File: config.mk
export PLATFORM = asap7
export DESIGN_NAME = if_fetch_stage
export DESIGN_NICKNAME = d
export VERILOG_FILES = /design/src/rtl/if_fetch_stage.sv
export SDC_FILE = /design/constraint.sdc
export NUM_CORES = 1
export LEC_CHECK = 0
export BUFFER_PORTS_ARGS = -buffer_cell BUFx2_ASAP7_75t_R
export CAP_MARGIN = 25
export CORE_UTILIZATION = 40
export CORNER = TC
export CTS_CLUSTER_SIZE = 10
export DETAILED_ROUTE_END_ITERATION = 8
export PLACE_DENSITY = 0.67
export SYNTH_ARGS = -nofsm -noshare
export SYNTH_HDL_FRONTEND = slang
export SYNTH_SLANG_ARGS = --single-unit
export TNS_END_PERCENT = 10
File: constraint.sdc
# times in ps, capacitances in fF
create_clock -name clk -period 410 [get_ports clk]
set_input_delay 82 -clock clk [delete_from_list [all_inputs] [get_ports clk]]
set_output_delay 82 -clock clk [all_outputs]
set_load 10 [all_outputs]
File: src/rtl/if_fetch_stage.sv
`default_nettype none
// ============================================================================
// Module      : if_fetch_stage
// Description : Instruction-fetch stage. Holds the program counter, presents
//               it as the instruction-memory address, and loads the IF/ID
//               buffer with PC+1 and the fetched instruction. A taken branch
//               redirects the PC and flushes the buffer (one bubble).
//               Optional halt detection: define IF_HALT_DETECT_EN to stop
//               fetch on HALT_WORD until a taken branch resumes it.
// Revision    : 1.0 - initial release
// ============================================================================
module if_fetch_stage #(
    parameter int          AW        = 6,
    parameter int          IW        = 16,
    parameter logic [IW-1:0] HALT_WORD = {IW{1'b1}}
) (
    input  logic          clk,
    input  logic          rst,
    input  logic [AW-1:0] in_branch_target,
    input  logic          in_branch_taken,
    input  logic          in_stall,
    input  logic [IW-1:0] in_imem_data,
    output logic [AW-1:0] out_imem_addr,
    output logic [AW-1:0] out_pc1,
    output logic [IW-1:0] out_instr,
    output logic          out_valid,
    output logic          out_halted
);

`ifdef IF_HALT_DETECT_EN
    localparam logic c_HALT_EN = 1'b1;
`else
    localparam logic c_HALT_EN = 1'b0;
`endif

    localparam logic [0:0] S_RUN  = 1'b0;
    localparam logic [0:0] S_HALT = 1'b1;

    logic [0:0]    r_state;
    logic [0:0]    w_state_next;
    logic [AW-1:0] r_pc;
    logic [AW-1:0] w_pc_next;
    logic [AW-1:0] r_pc1;
    logic [AW-1:0] w_pc1_next;
    logic [IW-1:0] r_instr;
    logic [IW-1:0] w_instr_next;
    logic          r_valid;
    logic          w_valid_next;
    logic [AW-1:0] w_pc_inc;
    logic          w_halt_hit;

    // Sequential increment wraps naturally at 2^AW (carry is discarded).
    assign w_pc_inc   = r_pc + AW'(1);
    // Halt match only counts when detection is compiled in.
    assign w_halt_hit = c_HALT_EN & (in_imem_data == HALT_WORD);

    // State and IF/ID buffer registers; reset overrides everything.
    always_ff @(posedge clk) begin
        if (rst) begin
            r_state <= S_RUN;
            r_pc    <= '0;
            r_pc1   <= '0;
            r_instr <= '0;
            r_valid <= 1'b0;
        end else begin
            r_state <= w_state_next;
            r_pc    <= w_pc_next;
            r_pc1   <= w_pc1_next;
            r_instr <= w_instr_next;
            r_valid <= w_valid_next;
        end
    end

    // Next-state logic: branch redirect beats stall; HALT ignores stall.
    always_comb begin
        w_state_next = r_state;
        w_pc_next    = r_pc;
        w_pc1_next   = r_pc1;
        w_instr_next = r_instr;
        w_valid_next = r_valid;
        case (r_state)
            S_RUN: begin
                if (in_branch_taken) begin
                    w_pc_next    = in_branch_target;
                    w_valid_next = 1'b0;
                end else if (!in_stall) begin
                    w_pc_next    = w_pc_inc;
                    w_pc1_next   = w_pc_inc;
                    w_instr_next = in_imem_data;
                    w_valid_next = 1'b1;
                    // The halt word itself is buffered as a valid instruction.
                    if (w_halt_hit) begin
                        w_state_next = S_HALT;
                    end
                end
            end
            S_HALT: begin
                if (in_branch_taken) begin
                    // Halt was fetched down a wrong path; resume at target.
                    w_pc_next    = in_branch_target;
                    w_valid_next = 1'b0;
                    w_state_next = S_RUN;
                end else begin
                    w_valid_next = 1'b0;
                end
            end
            default: begin
                w_state_next = S_RUN;
            end
        endcase
    end

    assign out_imem_addr = r_pc;
    assign out_pc1       = r_pc1;
    assign out_instr     = r_instr;
    assign out_valid     = r_valid;

`ifdef IF_HALT_DETECT_EN
    assign out_halted = (r_state == S_HALT);
`else
    assign out_halted = 1'b0;
`endif

endmodule
`default_nettype wire

==> results of run 1 <==
area by class of cell:
class	count	area, µm²
tap	50	1.46
tie	1	0.0437
fill	274	22.0
sequential	30	8.75
timing repair buffer	54	3.94
inverter	37	1.68
clock buffer	7	0.773
multi-input combinational	84	8.76
final timing paths:
check | slack (ps) | from | depth (start not counted) | endpoint
worst max-delay path | 135 | out_imem_addr[0] | 2 | out_imem_addr[0]
worst min-delay path | 52 | in_branch_target[2] | 3 | out_imem_addr[2]
worst max register to register | 160 | r_state | 4 | out_instr[8]
worst min register to register | 59 | out_pc1[1] | 1 | out_pc1[1]
stage by stage:
step                setup slack (ps)  instances  util (%)  hold WS, ps
global route                     128        263      53.6         50.1
global placement                 133        256      52.0         58.8
floorplan                        169        161         -         56.4
detailed placement               130        256      52.0         58.6
finish                           135        263      53.6         52.0
CTS                              133        263      53.6         50.4
flip-flops by register name, indices dropped and copies added (netlist names):
register / cells
out_imem_addr: 6
out_instr: 16
out_valid: 1
out_pc1: 6
r_state: 1
cell usage in the layout (no fill, tap or decap), drive strengths merged, types with 3 or more instances in the layout:
cell type | netlist | routed
BUF | 9 | 61
INV | 37 | 37
DFFHQN | 30 | 30
OA211 | 20 | 20
OR2 | 16 | 16
OA21 | 9 | 9
NAND2 | 6 | 6
AND2 | 4 | 4
OR3 | 4 | 4
AND3 | 4 | 4
OR4 | 3 | 3
AO32 | 3 | 3
routing by layer:
layer / up-vias / routed length (µm)
M1: 629 / -
M2: 735 / 150
M3: 108 / 160
M4: 27 / 58
M5: 0 / 22
M6: 0 / 0
M7: - / 0
cells by family (layout without fill, tap and decap cells):
| group | count (synthesis) | count (layout) |
|---|---|---|
| compound gates | 41 | 41 |
| xor+xnor | 1 | 1 |
| buf+inv | 46 | 98 |
| flops | 30 | 30 |
| other cells | 1 | 1 |
| simple gates | 42 | 42 |
worst reg2reg max path, stage delays in order (launching register included):
cell and delay (ps):
DFFHQNx1_ASAP7_75t_R 87, INVx4_ASAP7_75t_R 18, OR3x2_ASAP7_75t_R 64, OR2x2_ASAP7_75t_R 41, OA211x2_ASAP7_75t_R 35
power by group through the flow:
stage | Clock (mW) | Combinational (mW) | Sequential (mW)
finish | 0.0619 | 0.0511 | 0.0960
global placement | 0 | 0.0513 | 0.0997
floorplan | 0 | 0.0414 | 0.0991
detailed placement | 0 | 0.0513 | 0.0997
global route | 0.0647 | 0.0529 | 0.0964
CTS | 0.0626 | 0.0515 | 0.0960
==> parameters.txt, run 1 <==
Parameter                              Value

Detailed routing
  Routed wire length ... 391 µm
  Number of design rule violations left after detail routing ... 0
  Antenna Violating Nets Remaining ... 0
  Detailed-route vias per instance ... 5.70
  Via count of the routed design ... 1499
  Detailed Route Iter0 Violations ... 21
  Wire length per cell after detailed routing ... 1.49 µm
  Detailed Routing Iterations Pass 1 ... 2

Critical path
  Slowest stage cell on the critical path ... DFFHQNx1_ASAP7_75t_R
  CP endpoint kind ... output port
  CP Data Arrival Time ... 193 ps
  Worst Path Class, Setup ... flip-flop to output port
  Maximum fanout along the worst path ... 8
  Required time at the endpoint of the critical path ... 328 ps
  Highest cell delay on the worst timing path ... 79 ps
  CP top delay family ... flip-flops
  Buf/Inv on CP ... 2
  Critical path cell sequence ... INVx1 > BUFx2
  Launching element type of the critical path ... flip-flop

Floorplanning
  Core area ... 47.4 µm²
  Rows ... 25
  IO Pins ... 56
  Starting utilization of the core area ... 42.4%
  Die span in y ... 9.09 µm
  Overall die area ... 82.6 µm²
  Horizontal die dimension ... 9.09 µm

STA
  FMAX ... 3630 MHz
  Measured slew at the worst slew-check pin ... 137 ps
  Headroom to the max-slew limit ... 57.1%
  Tmin final ... 275 ps
  Total count of max-transition violations in the final report ... 0
  Worst Skew ... 3.82 ps
  RSZ-0062 raised after global routing ... no
  Setup violation total in the final timing report ... 0
  Fin. Hold Viols ... 0
  Final period util ... 67.1%
  Setup TNS ... 0 ps

CTS
  Clock tree from TritonCTS ... built
  # H-tree levels ... 2
  Number of hold-repair buffers added at the cts stage ... 0
  Number of CTS-inserted buffers ... 5
  Cell at the root of the clock tree ... BUFx2_ASAP7_75t_R
  Resize count post-CTS ... 0
  Clock transition at the register clock pins on the worst setup and hold paths after CTS ... 28 ps
  Clock network latency to the later pin of the worst-skew pair ... 49 ps
  Number of setup buffers added after CTS ... 0
  Maximum buffer depth of the clock tree ... 2
  Clk sink count ... 30

Placement
  Placed wire-length estimate ... 300 µm
  Port Buffers ... 54
  Global placement routability congestion ... 0.487
  Cell area after placement ... 24.6 µm²

Synth
  Number of different library cells in the post-synthesis netlist ... 29
  Simple-gate share of the synthesized area ... 19.0%
  Number of instances in the synthesized netlist ... 161
  Cell taking the most area after synthesis ... DFFHQNx1_ASAP7_75t_R
  Share of the synthesized area in the top cell type ... 43.5%
  Commonest cells post-synth ... 35 x INVx1_ASAP7_75t_R, 30 x DFFHQNx1_ASAP7_75t_R, 20 x OA211x2_ASAP7_75t_R
  Post-synthesis adder-cell area fraction ... 0%
  Net count after synthesis ... 187
  Yosys reg bits ... 30
  Most used flip-flop cell after synthesis ... DFFHQNx1_ASAP7_75t_R
  Biggest area contributors in the synthesized netlist ... DFFHQNx1_ASAP7_75t_R 44%, OA211x2_ASAP7_75t_R 12%, INVx1_ASAP7_75t_R 7.6%
  Sequential area share after synthesis ... 43.5%
  Post-synth ARST share ... 0%
  Post-synthesis area per instance ... 0.125 µm²
  Largest family of logic cells by synthesized area ... compound AO/OA/AOI/OAI gates
  Warnings, synthesis ... 1
  Compound-gate portion of the synthesized area ... 23.8%
  Area of the mapped netlist ... 20.1 µm²
  Xor and xnor fraction of the mapped netlist area ... 0.798%
  Most used standard cell by instance count after synthesis ... INVx1_ASAP7_75t_R

Power and ir drop
  Sw Share ... 31.3%
  Portion of total power attributed to the clock network ... 29.6%
  Overall Power ... 0.209 mW
  VDD IR-drop max ... 0.00209 V
  Internal Dissipation ... 0.144 mW
  Switching power of the nets ... 0.0654 mW
  Leakage ... 22.2 nW
  Power per Cell Area ... 8230 mW/mm²
  Sequential power share ... 46.0%
  Combinational Power Share ... 24.4%

Hold path
  Classification of the worst-slack hold path ... primary input to flip-flop

GRT
  Global Route M4 Usage ... 4.14%
  M3 GRT Util ... 10.9%
  Number of global-route vias before repair ... 1449
  Leftover overflow at the end of global routing ... 0
  Overall global routing resource usage ... 6.36%
  Global-route wire length before repair ... 628 µm
  Pin count of the biggest net entering global routing ... 26
  M2 Usage GRT ... 13.4%
  Top Usage Layer GRT ... M2

Flow run
  Reported max-cap violation count ... 0

Cells and area
  Growth of design area from synthesis to finish ... 26.3%
  Final Net Count ... 239
  Final non-filler cell area ... 25.4 µm²
  Total inserted antenna cells ... 0
  Proportion of layout cells with a drive suffix above 1 ... 54.5%

Status
  Run status ... finished clean
No activity file was read; power rests on OpenSTA's default activity.
==> run 2, diff against run 1 <==
--- a/config.mk
+++ b/config.mk
@@ -11,7 +11,7 @@
 export CORNER = TC
 export CTS_CLUSTER_SIZE = 10
 export DETAILED_ROUTE_END_ITERATION = 8
-export PLACE_DENSITY = 0.67
+export PLACE_DENSITY = 0.69
 export SYNTH_ARGS = -nofsm -noshare
 export SYNTH_HDL_FRONTEND = slang
 export SYNTH_SLANG_ARGS = --single-unit
==> constraint.sdc (replaced) <==
# times in ps, capacitances in fF
create_clock -name clk -period 220 [get_ports clk]
set_input_delay 44 -clock clk [delete_from_list [all_inputs] [get_ports clk]]
set_output_delay 44 -clock clk [all_outputs]
set_load 10 [all_outputs]
==> run 2 against run 1 <==
  * The run now ends with setup timing unresolved
  * Core utilization grew 4.6 points
  * Via count up 3.8%
  * Worst setup slack got worse by 140 ps
  * Sequential share of layout area decreased by 2.7 points
  * Global-route usage grew 0.17 points
  * Largest cell class is now registers
==> parameters.txt, run 2 (synthesis gave the netlist of run 1 again) <==
Parameter                              Value

Detailed routing
  Detailed Routing Iterations Pass 1 ... 4 (was 2)
  Antenna Violating Nets Remaining ... 0 (unchanged)
  Detailed-route vias per instance ... 5.50 (was 5.70)
  Length of routed M3 wiring ... 169 µm (was 160 µm)
  Via count of the routed design ... 1556 (was 1499)
  Detailed Route Iter0 Violations ... 26 (was 21)
  Routed wire length ... 415 µm (was 391 µm)
  Uppermost layer routed ... M5 (unchanged)
  Wire length per cell after detailed routing ... 1.47 µm (was 1.49 µm)
  Routed length on M4 ... 48 µm (was 58 µm)
  M2 wire length ... 172 µm (was 150 µm)
  Number of design rule violations left after detail routing ... 0 (unchanged)

STA
  FMAX ... 4530 MHz
  Setup violation total in the final timing report ... 1 (was 0)
  Final period util ... 100%
  Total count of max-transition violations in the final report ... 0 (unchanged)
  RSZ-0062 raised after global routing ... yes (was no)
  Setup TNS ... -0.571 ps (was 0 ps)
  Fin. Hold Viols ... 0 (unchanged)
  Measured slew at the worst slew-check pin ... 51.9 ps (was 137 ps)
  Headroom to the max-slew limit ... 83.8% (was 57.1%)
  Minimum setup slack in the final design ... -0.571 ps (was 135 ps)
  Tmin final ... 221 ps
  Worst Skew ... 4.02 ps (was 3.82 ps)
  Hold Worst Slack ... 12.4 ps (was 52.0 ps)

Floorplanning
  Core area ... 47.4 µm² (unchanged)
  Starting utilization of the core area ... 42.4% (unchanged)
  IO Pins ... 56 (unchanged)
  Horizontal die dimension ... 9.09 µm (unchanged)
  Rows ... 25 (unchanged)
  Overall die area ... 82.6 µm² (unchanged)
  Die span in y ... 9.09 µm (unchanged)

Critical path
  Buf/Inv on CP ... 1 (was 2)
  Cell repeated most along the worst path ... OR4x1_ASAP7_75t_R
  CP Data Arrival Time ... 266 ps (was 193 ps)
  Required time at the endpoint of the critical path ... 266 ps (was 328 ps)
  Slowest stage cell on the critical path ... DFFHQNx1_ASAP7_75t_R (unchanged)
  Maximum fanout along the worst path ... 4 (was 8)
  Launching element type of the critical path ... flip-flop (unchanged)
  CP endpoint kind ... flip-flop (was output port)
  CP top delay family ... simple AND/OR/NAND/NOR gates (was flip-flops)
  Register-to-Register Path Depth ... 5 (was 4)
  Highest cell delay on the worst timing path ... 58 ps (was 79 ps)
  Instance count on the critical path ... 5 (was 2)
  Worst Path Class, Setup ... flip-flop to flip-flop (was flip-flop to output port)
  Critical path cell sequence ... BUFx3 > OR4x1 > OR4x1 > OA21x2 > OA211x2 (was INVx1 > BUFx2)

CTS
  # H-tree levels ... 2 (unchanged)
  Number of hold-repair buffers added at the cts stage ... 0 (unchanged)
  Cell at the root of the clock tree ... BUFx2_ASAP7_75t_R (unchanged)
  Clock tree from TritonCTS ... built (unchanged)
  Clock network latency to the later pin of the worst-skew pair ... 49 ps (about the same)
  Number of CTS-inserted buffers ... 5 (unchanged)
  Maximum buffer depth of the clock tree ... 2 (unchanged)
  Clk sink count ... 30 (unchanged)
  Clock transition at the register clock pins on the worst setup and hold paths after CTS ... 28 ps (about the same)

Cells and area
  Final core utilization ... 58.2% (was 53.6%)
  Final Instance Count excl. Fillers ... 283 (was 263)
  Final Net Count ... 258 (was 239)
  Growth of design area from synthesis to finish ... 37.2% (was 26.3%)
  Most frequent cells in the layout ... 54 x BUFx2_ASAP7_75t_R, 29 x INVx1_ASAP7_75t_R, 29 x DFFHQNx1_ASAP7_75t_R, 20 x OA211x2_ASAP7_75t_R, 18 x BUFx3_ASAP7_75t_R (was 59 x BUFx2_ASAP7_75t_R, 35 x INVx1_ASAP7_75t_R, 30 x DFFHQNx1_ASAP7_75t_R, 20 x OA211x2_ASAP7_75t_R, 16 x OR2x2_ASAP7_75t_R)
  Proportion of layout cells with a drive suffix above 1 ... 61.4% (was 54.5%)
  Max FFs per register ... 16 (unchanged)
  Total inserted antenna cells ... 0 (unchanged)
  Final non-filler cell area ... 27.6 µm² (was 25.4 µm²)
  Leading cell type in the layout, fill and taps excluded ... BUFx2_ASAP7_75t_R (unchanged)

Power and ir drop
  Internal Dissipation ... 0.271 mW (was 0.144 mW)
  Switching power of the nets ... 0.125 mW (was 0.0654 mW)
  VDD IR-drop max ... 0.00268 V (was 0.00209 V)
  Combinational Power Share ... 27.9% (was 24.4%)
  Portion of total power attributed to the clock network ... 27.6% (was 29.6%)
  Power per Cell Area ... 14400 mW/mm² (was 8230 mW/mm²)
  Leakage ... 26.0 nW (was 22.2 nW)
  Overall Power ... 0.397 mW (was 0.209 mW)
  Sequential power share ... 44.5% (was 46.0%)
  Sw Share ... 31.6% (was 31.3%)

Placement
  Port Buffers ... 54 (unchanged)
  Global placement routability congestion ... 0.490 (was 0.487)
  Placed instance count ... 271 (was 256)
  Cell area after placement ... 26.0 µm² (was 24.6 µm²)
  Placed wire-length estimate ... 326 µm (was 300 µm)
  Pre-CTS worst setup slack ... 12.1 ps (was 130 ps)

GRT
  Number of global-route vias before repair ... 1570 (was 1449)
  Global-route wire length before repair ... 664 µm (was 628 µm)
  Pin count of the biggest net entering global routing ... 19 (was 26)
  Leftover overflow at the end of global routing ... 0 (unchanged)
  Overall global routing resource usage ... 6.54% (was 6.36%)

Hold path
  Hold Crit Depth ... 3 (unchanged)
  Classification of the worst-slack hold path ... primary input to flip-flop (unchanged)

Status
  Run status ... complete, but fails checks (was finished clean)
  Violations in the final reports ... setup timing

Flow run
  Reported max-cap violation count ... 0 (unchanged)
==> run 2: cell types whose count changed in the layout (fill, tap and decap cells not counted), sizes merged <==
cell	change
BUF	+20
==> run 2: cell type report <==
cell class | instances | area [µm²]
clock buffers | 8 | 0.758
fillers | 267 | 19.8
inverters | 37 | 1.76
multi-input cells | 84 | 8.76
flip-flops and latches | 30 | 8.76
well taps | 50 | 1.46
tie cells | 1 | 0.0437
repair buffers | 73 | 6.04
==> run 2: power groups by stage <==
| stage | logic (mW) | registers (mW) | clock network, mW |
|---|---|---|---|
| 4_1_cts | 0.109 | 0.176 | 0.111 |
| 3_3_place_gp | 0.105 | 0.184 | 0 |
| 5_1_grt | 0.115 | 0.177 | 0.116 |
| 3_5_place_dp | 0.105 | 0.184 | 0 |
| 2_1_floorplan | 0.0771 | 0.185 | 0 |
| 6_report | 0.111 | 0.177 | 0.109 |
==> run 2: tightest hold or removal path, cell delays in order <==
cell and delay (ps):
BUFx2_ASAP7_75t_R 15, AOI22x1_ASAP7_75t_R 9, AOI21x1_ASAP7_75t_R 9
==> run 2: path summary, 6_finish.rpt <==
kind | end | startpoint | slack, ps
worst min register to register | out_pc1[1] | out_pc1[1] | 58
worst max-delay path | out_imem_addr[4] | out_imem_addr[0] | -0.6
worst max register to register | out_imem_addr[4] | out_imem_addr[0] | -0.6
worst min-delay path | out_imem_addr[2] | in_branch_target[2] | 12
==> run 2: timing repair <==
action | in CTS | in global routing
cloned | 0 | 0
endpoints found under the setup margin | 6 | 9
setup buffers | 2 | 2
pin swaps | 0 | 4
gates resized for setup | 11 | 11
hold endpoints to repair | 0 | 0
==> run 2: routing by layer <==
layer  GRT usage (%)  vias to the layer above
M6                 0                        0
M2              14.0                      763
M4              3.57                       29
M3              11.5                       96
M7                 0                        -
M5              3.25                        0
M1                 -                      668
==> run 3, diff against run 2 <==
--- a/config.mk
+++ b/config.mk
@@ -15,4 +15,3 @@
 export SYNTH_ARGS = -nofsm -noshare
 export SYNTH_HDL_FRONTEND = slang
 export SYNTH_SLANG_ARGS = --single-unit
-export TNS_END_PERCENT = 10
==> run 3 against run 2 <==
  * The flow now finishes without violations
  * Clock power about the same
  * Core utilization up 0.71 points
  * Non-clock buffer count up 5
  * Design area up 1.2%
  * Clock-buffer cell count unchanged
  * Fmax up 0.65%
  * Hold slack better by 0.52 ps
==> parameters.txt, run 3 (synthesis gave the netlist of run 1 again) <==
Parameter                              Value

Power and ir drop
  Overall Power ... 0.398 mW (was 0.397 mW)
  Leakage ... 26.5 nW (was 26.0 nW)
  VDD IR-drop max ... 0.00268 V (about the same)
  Power per Cell Area ... 14200 mW/mm² (was 14400 mW/mm²)

Detailed routing
  Detailed-route vias per instance ... 5.48 (was 5.50)
  Wire length per cell after detailed routing ... 1.44 µm (was 1.47 µm)
  Routed wire length ... 416 µm (was 415 µm)
  Via count of the routed design ... 1579 (was 1556)
  Detailed Routing Iterations Pass 1 ... 4 (unchanged)
  Number of design rule violations left after detail routing ... 0 (unchanged)
  Antenna Violating Nets Remaining ... 0 (unchanged)
  Detailed Route Iter0 Violations ... 5 (was 26)

Hold path
  Classification of the worst-slack hold path ... primary input to flip-flop (unchanged)
  Hold Crit Depth ... 3 (unchanged)

STA
  Fin. Hold Viols ... 0 (unchanged)
  Tmin final ... 219 ps (was 221 ps)
  Setup violation total in the final timing report ... 0 (was 1)
  Measured slew at the worst slew-check pin ... 51.9 ps (about the same)
  Total count of max-transition violations in the final report ... 0 (unchanged)
  Worst Skew ... 3.90 ps (was 4.02 ps)
  Final period util ... 99.6% (was 100%)
  FMAX ... 4560 MHz (was 4530 MHz)
  Headroom to the max-slew limit ... 83.8% (about the same)
  Setup TNS ... 0 ps (was -0.571 ps)
  Minimum setup slack in the final design ... 0.845 ps (was -0.571 ps)
  RSZ-0062 raised after global routing ... yes (unchanged)

CTS
  Cell at the root of the clock tree ... BUFx2_ASAP7_75t_R (unchanged)
  Clk sink count ... 30 (unchanged)
  Clock transition at the register clock pins on the worst setup and hold paths after CTS ... 28 ps (about the same)
  Clock network latency to the later pin of the worst-skew pair ... 49 ps (about the same)
  Number of hold-repair buffers added at the cts stage ... 0 (unchanged)
  # H-tree levels ... 2 (unchanged)
  Number of CTS-inserted buffers ... 5 (unchanged)
  Clock tree from TritonCTS ... built (unchanged)
  Maximum buffer depth of the clock tree ... 2 (unchanged)

Floorplanning
  Horizontal die dimension ... 9.09 µm (unchanged)
  Core area ... 47.4 µm² (unchanged)
  IO Pins ... 56 (unchanged)
  Die span in y ... 9.09 µm (unchanged)
  Rows ... 25 (unchanged)
  Overall die area ... 82.6 µm² (unchanged)
  Starting utilization of the core area ... 42.4% (unchanged)

GRT
  Overall global routing resource usage ... 6.52% (was 6.54%)
  Pin count of the biggest net entering global routing ... 19 (unchanged)
  Leftover overflow at the end of global routing ... 0 (unchanged)
  Number of global-route vias before repair ... 1570 (unchanged)
  Global-route wire length before repair ... 662 µm (was 664 µm)

Critical path
  Instance count on the critical path ... 5 (unchanged)
  Buf/Inv on CP ... 1 (unchanged)
  Reg2Reg Setup Slack ... 0.8 ps (was -0.6 ps)
  Cell repeated most along the worst path ... OR4x1_ASAP7_75t_R (unchanged)
  Worst Path Class, Setup ... flip-flop to flip-flop (unchanged)
  Critical path cell sequence ... BUFx3 > OR4x1 > OR4x1 > OA21x2 > OA211x2 (unchanged)
  CP top delay family ... simple AND/OR/NAND/NOR gates (unchanged)
  Maximum fanout along the worst path ... 4 (unchanged)
  Highest cell delay on the worst timing path ... 58 ps (about the same)
  Slowest stage cell on the critical path ... DFFHQNx1_ASAP7_75t_R (unchanged)
  Required time at the endpoint of the critical path ... 266 ps (about the same)
  Register-to-Register Path Depth ... 5 (unchanged)
  Launching element type of the critical path ... flip-flop (unchanged)
  CP Data Arrival Time ... 265 ps (was 266 ps)
  CP endpoint kind ... flip-flop (unchanged)

Placement
  Placed wire-length estimate ... 326 µm (unchanged)
  Placed instance count ... 271 (unchanged)
  Pre-CTS worst setup slack ... 12.1 ps (unchanged)
  Global placement routability congestion ... 0.490 (unchanged)
  Port Buffers ... 54 (unchanged)
  Cell area after placement ... 26.0 µm² (unchanged)

Cells and area
  Fillcell total ... 270 (was 267)
  Final Net Count ... 263 (was 258)
  Final non-filler cell area ... 27.9 µm² (was 27.6 µm²)
  Total area of multi-input combinational cells ... 8.76 µm² (unchanged)
  Total inserted antenna cells ... 0 (unchanged)
  Most frequent cells in the layout ... 55 x BUFx2_ASAP7_75t_R, 33 x INVx1_ASAP7_75t_R, 29 x DFFHQNx1_ASAP7_75t_R, 23 x BUFx3_ASAP7_75t_R, 20 x OA211x2_ASAP7_75t_R (was 54 x BUFx2_ASAP7_75t_R, 29 x INVx1_ASAP7_75t_R, 29 x DFFHQNx1_ASAP7_75t_R, 20 x OA211x2_ASAP7_75t_R, 18 x BUFx3_ASAP7_75t_R)
  Max FFs per register ... 16 (unchanged)
  Footprint of the flip-flops and latches ... 8.76 µm² (unchanged)
  Leading cell type in the layout, fill and taps excluded ... BUFx2_ASAP7_75t_R (unchanged)
  Final Instance Count excl. Fillers ... 288 (was 283)
  Growth of design area from synthesis to finish ... 38.9% (was 37.2%)
  Proportion of layout cells with a drive suffix above 1 ... 60.5% (was 61.4%)

Status
  Run status ... finished clean (was complete, but fails checks)

Flow run
  Reported max-cap violation count ... 0 (unchanged)
==> run 3: cell count changes in the layout (fill, tap and decap cells not counted), sizes merged <==
cell  before  now
BUF       81   86
==> run 3: final cells by class <==
cell class                 instances  share of cell area (%)
timing repair buffer              78                    23.0
inverter                          37                    6.11
sequential                        30                    31.4
multi-input combinational         84                    31.4
clock buffer                       8                    2.72
tap                               50                    5.22
tie                                1                   0.157
==> run 3: through the flow <==
step / util, % / hold slack, ps
floorplan: - / 50.3
global placement: 54.9 / 59.2
detailed placement: 54.9 / 59.4
CTS: 57.5 / 10.6
global route: 58.9 / 9.07
finish: 58.9 / 12.9
==> run 3: worst min-delay path, delay by kind of cell <==
family	cells	cell delay (ps)
buffers and inverters	1	15
AOI/OAI and AO/OA	2	19
==> run 3: what timing repair did <==
action / in CTS / in global routing
setup buffers: 4 / 5
gates resized for setup: 7 / 9
endpoints found under the setup margin: 6 / 8
endpoints found under the hold margin: 0 / 0
pin swaps: 0 / 4
==> run 3: report_power, final <==
group / total (mW) / internal [mW] / switching (mW)
Combinational: 0.113 / 0.0461 / 0.0665
Clock: 0.109 / 0.0547 / 0.0544
Sequential: 0.176 / 0.172 / 0.00417
Total: 0.398 / 0.273 / 0.125
==> run 3: layer usage <==
layer / global-route usage [%] / wire, µm / share of wire, % / up-vias
M6: 0 / 0 / 0 / 0
M7: 0 / 0 / 0 / -
M4: 3.57 / 46 / 11 / 29
M5: 3.25 / 25 / 6.0 / 0
M2: 14.0 / 170 / 41 / 788
M3: 11.4 / 174 / 42 / 84
M1: - / - / - / 678
==> run 3: path summary, 6_finish.rpt <==
path | from | endpoint
setup / recovery | out_imem_addr[0] | out_imem_addr[4]
hold / removal | in_branch_target[2] | out_imem_addr[2]
setup reg to reg | out_imem_addr[0] | out_imem_addr[4]
hold reg to reg | out_pc1[1] | out_pc1[1]
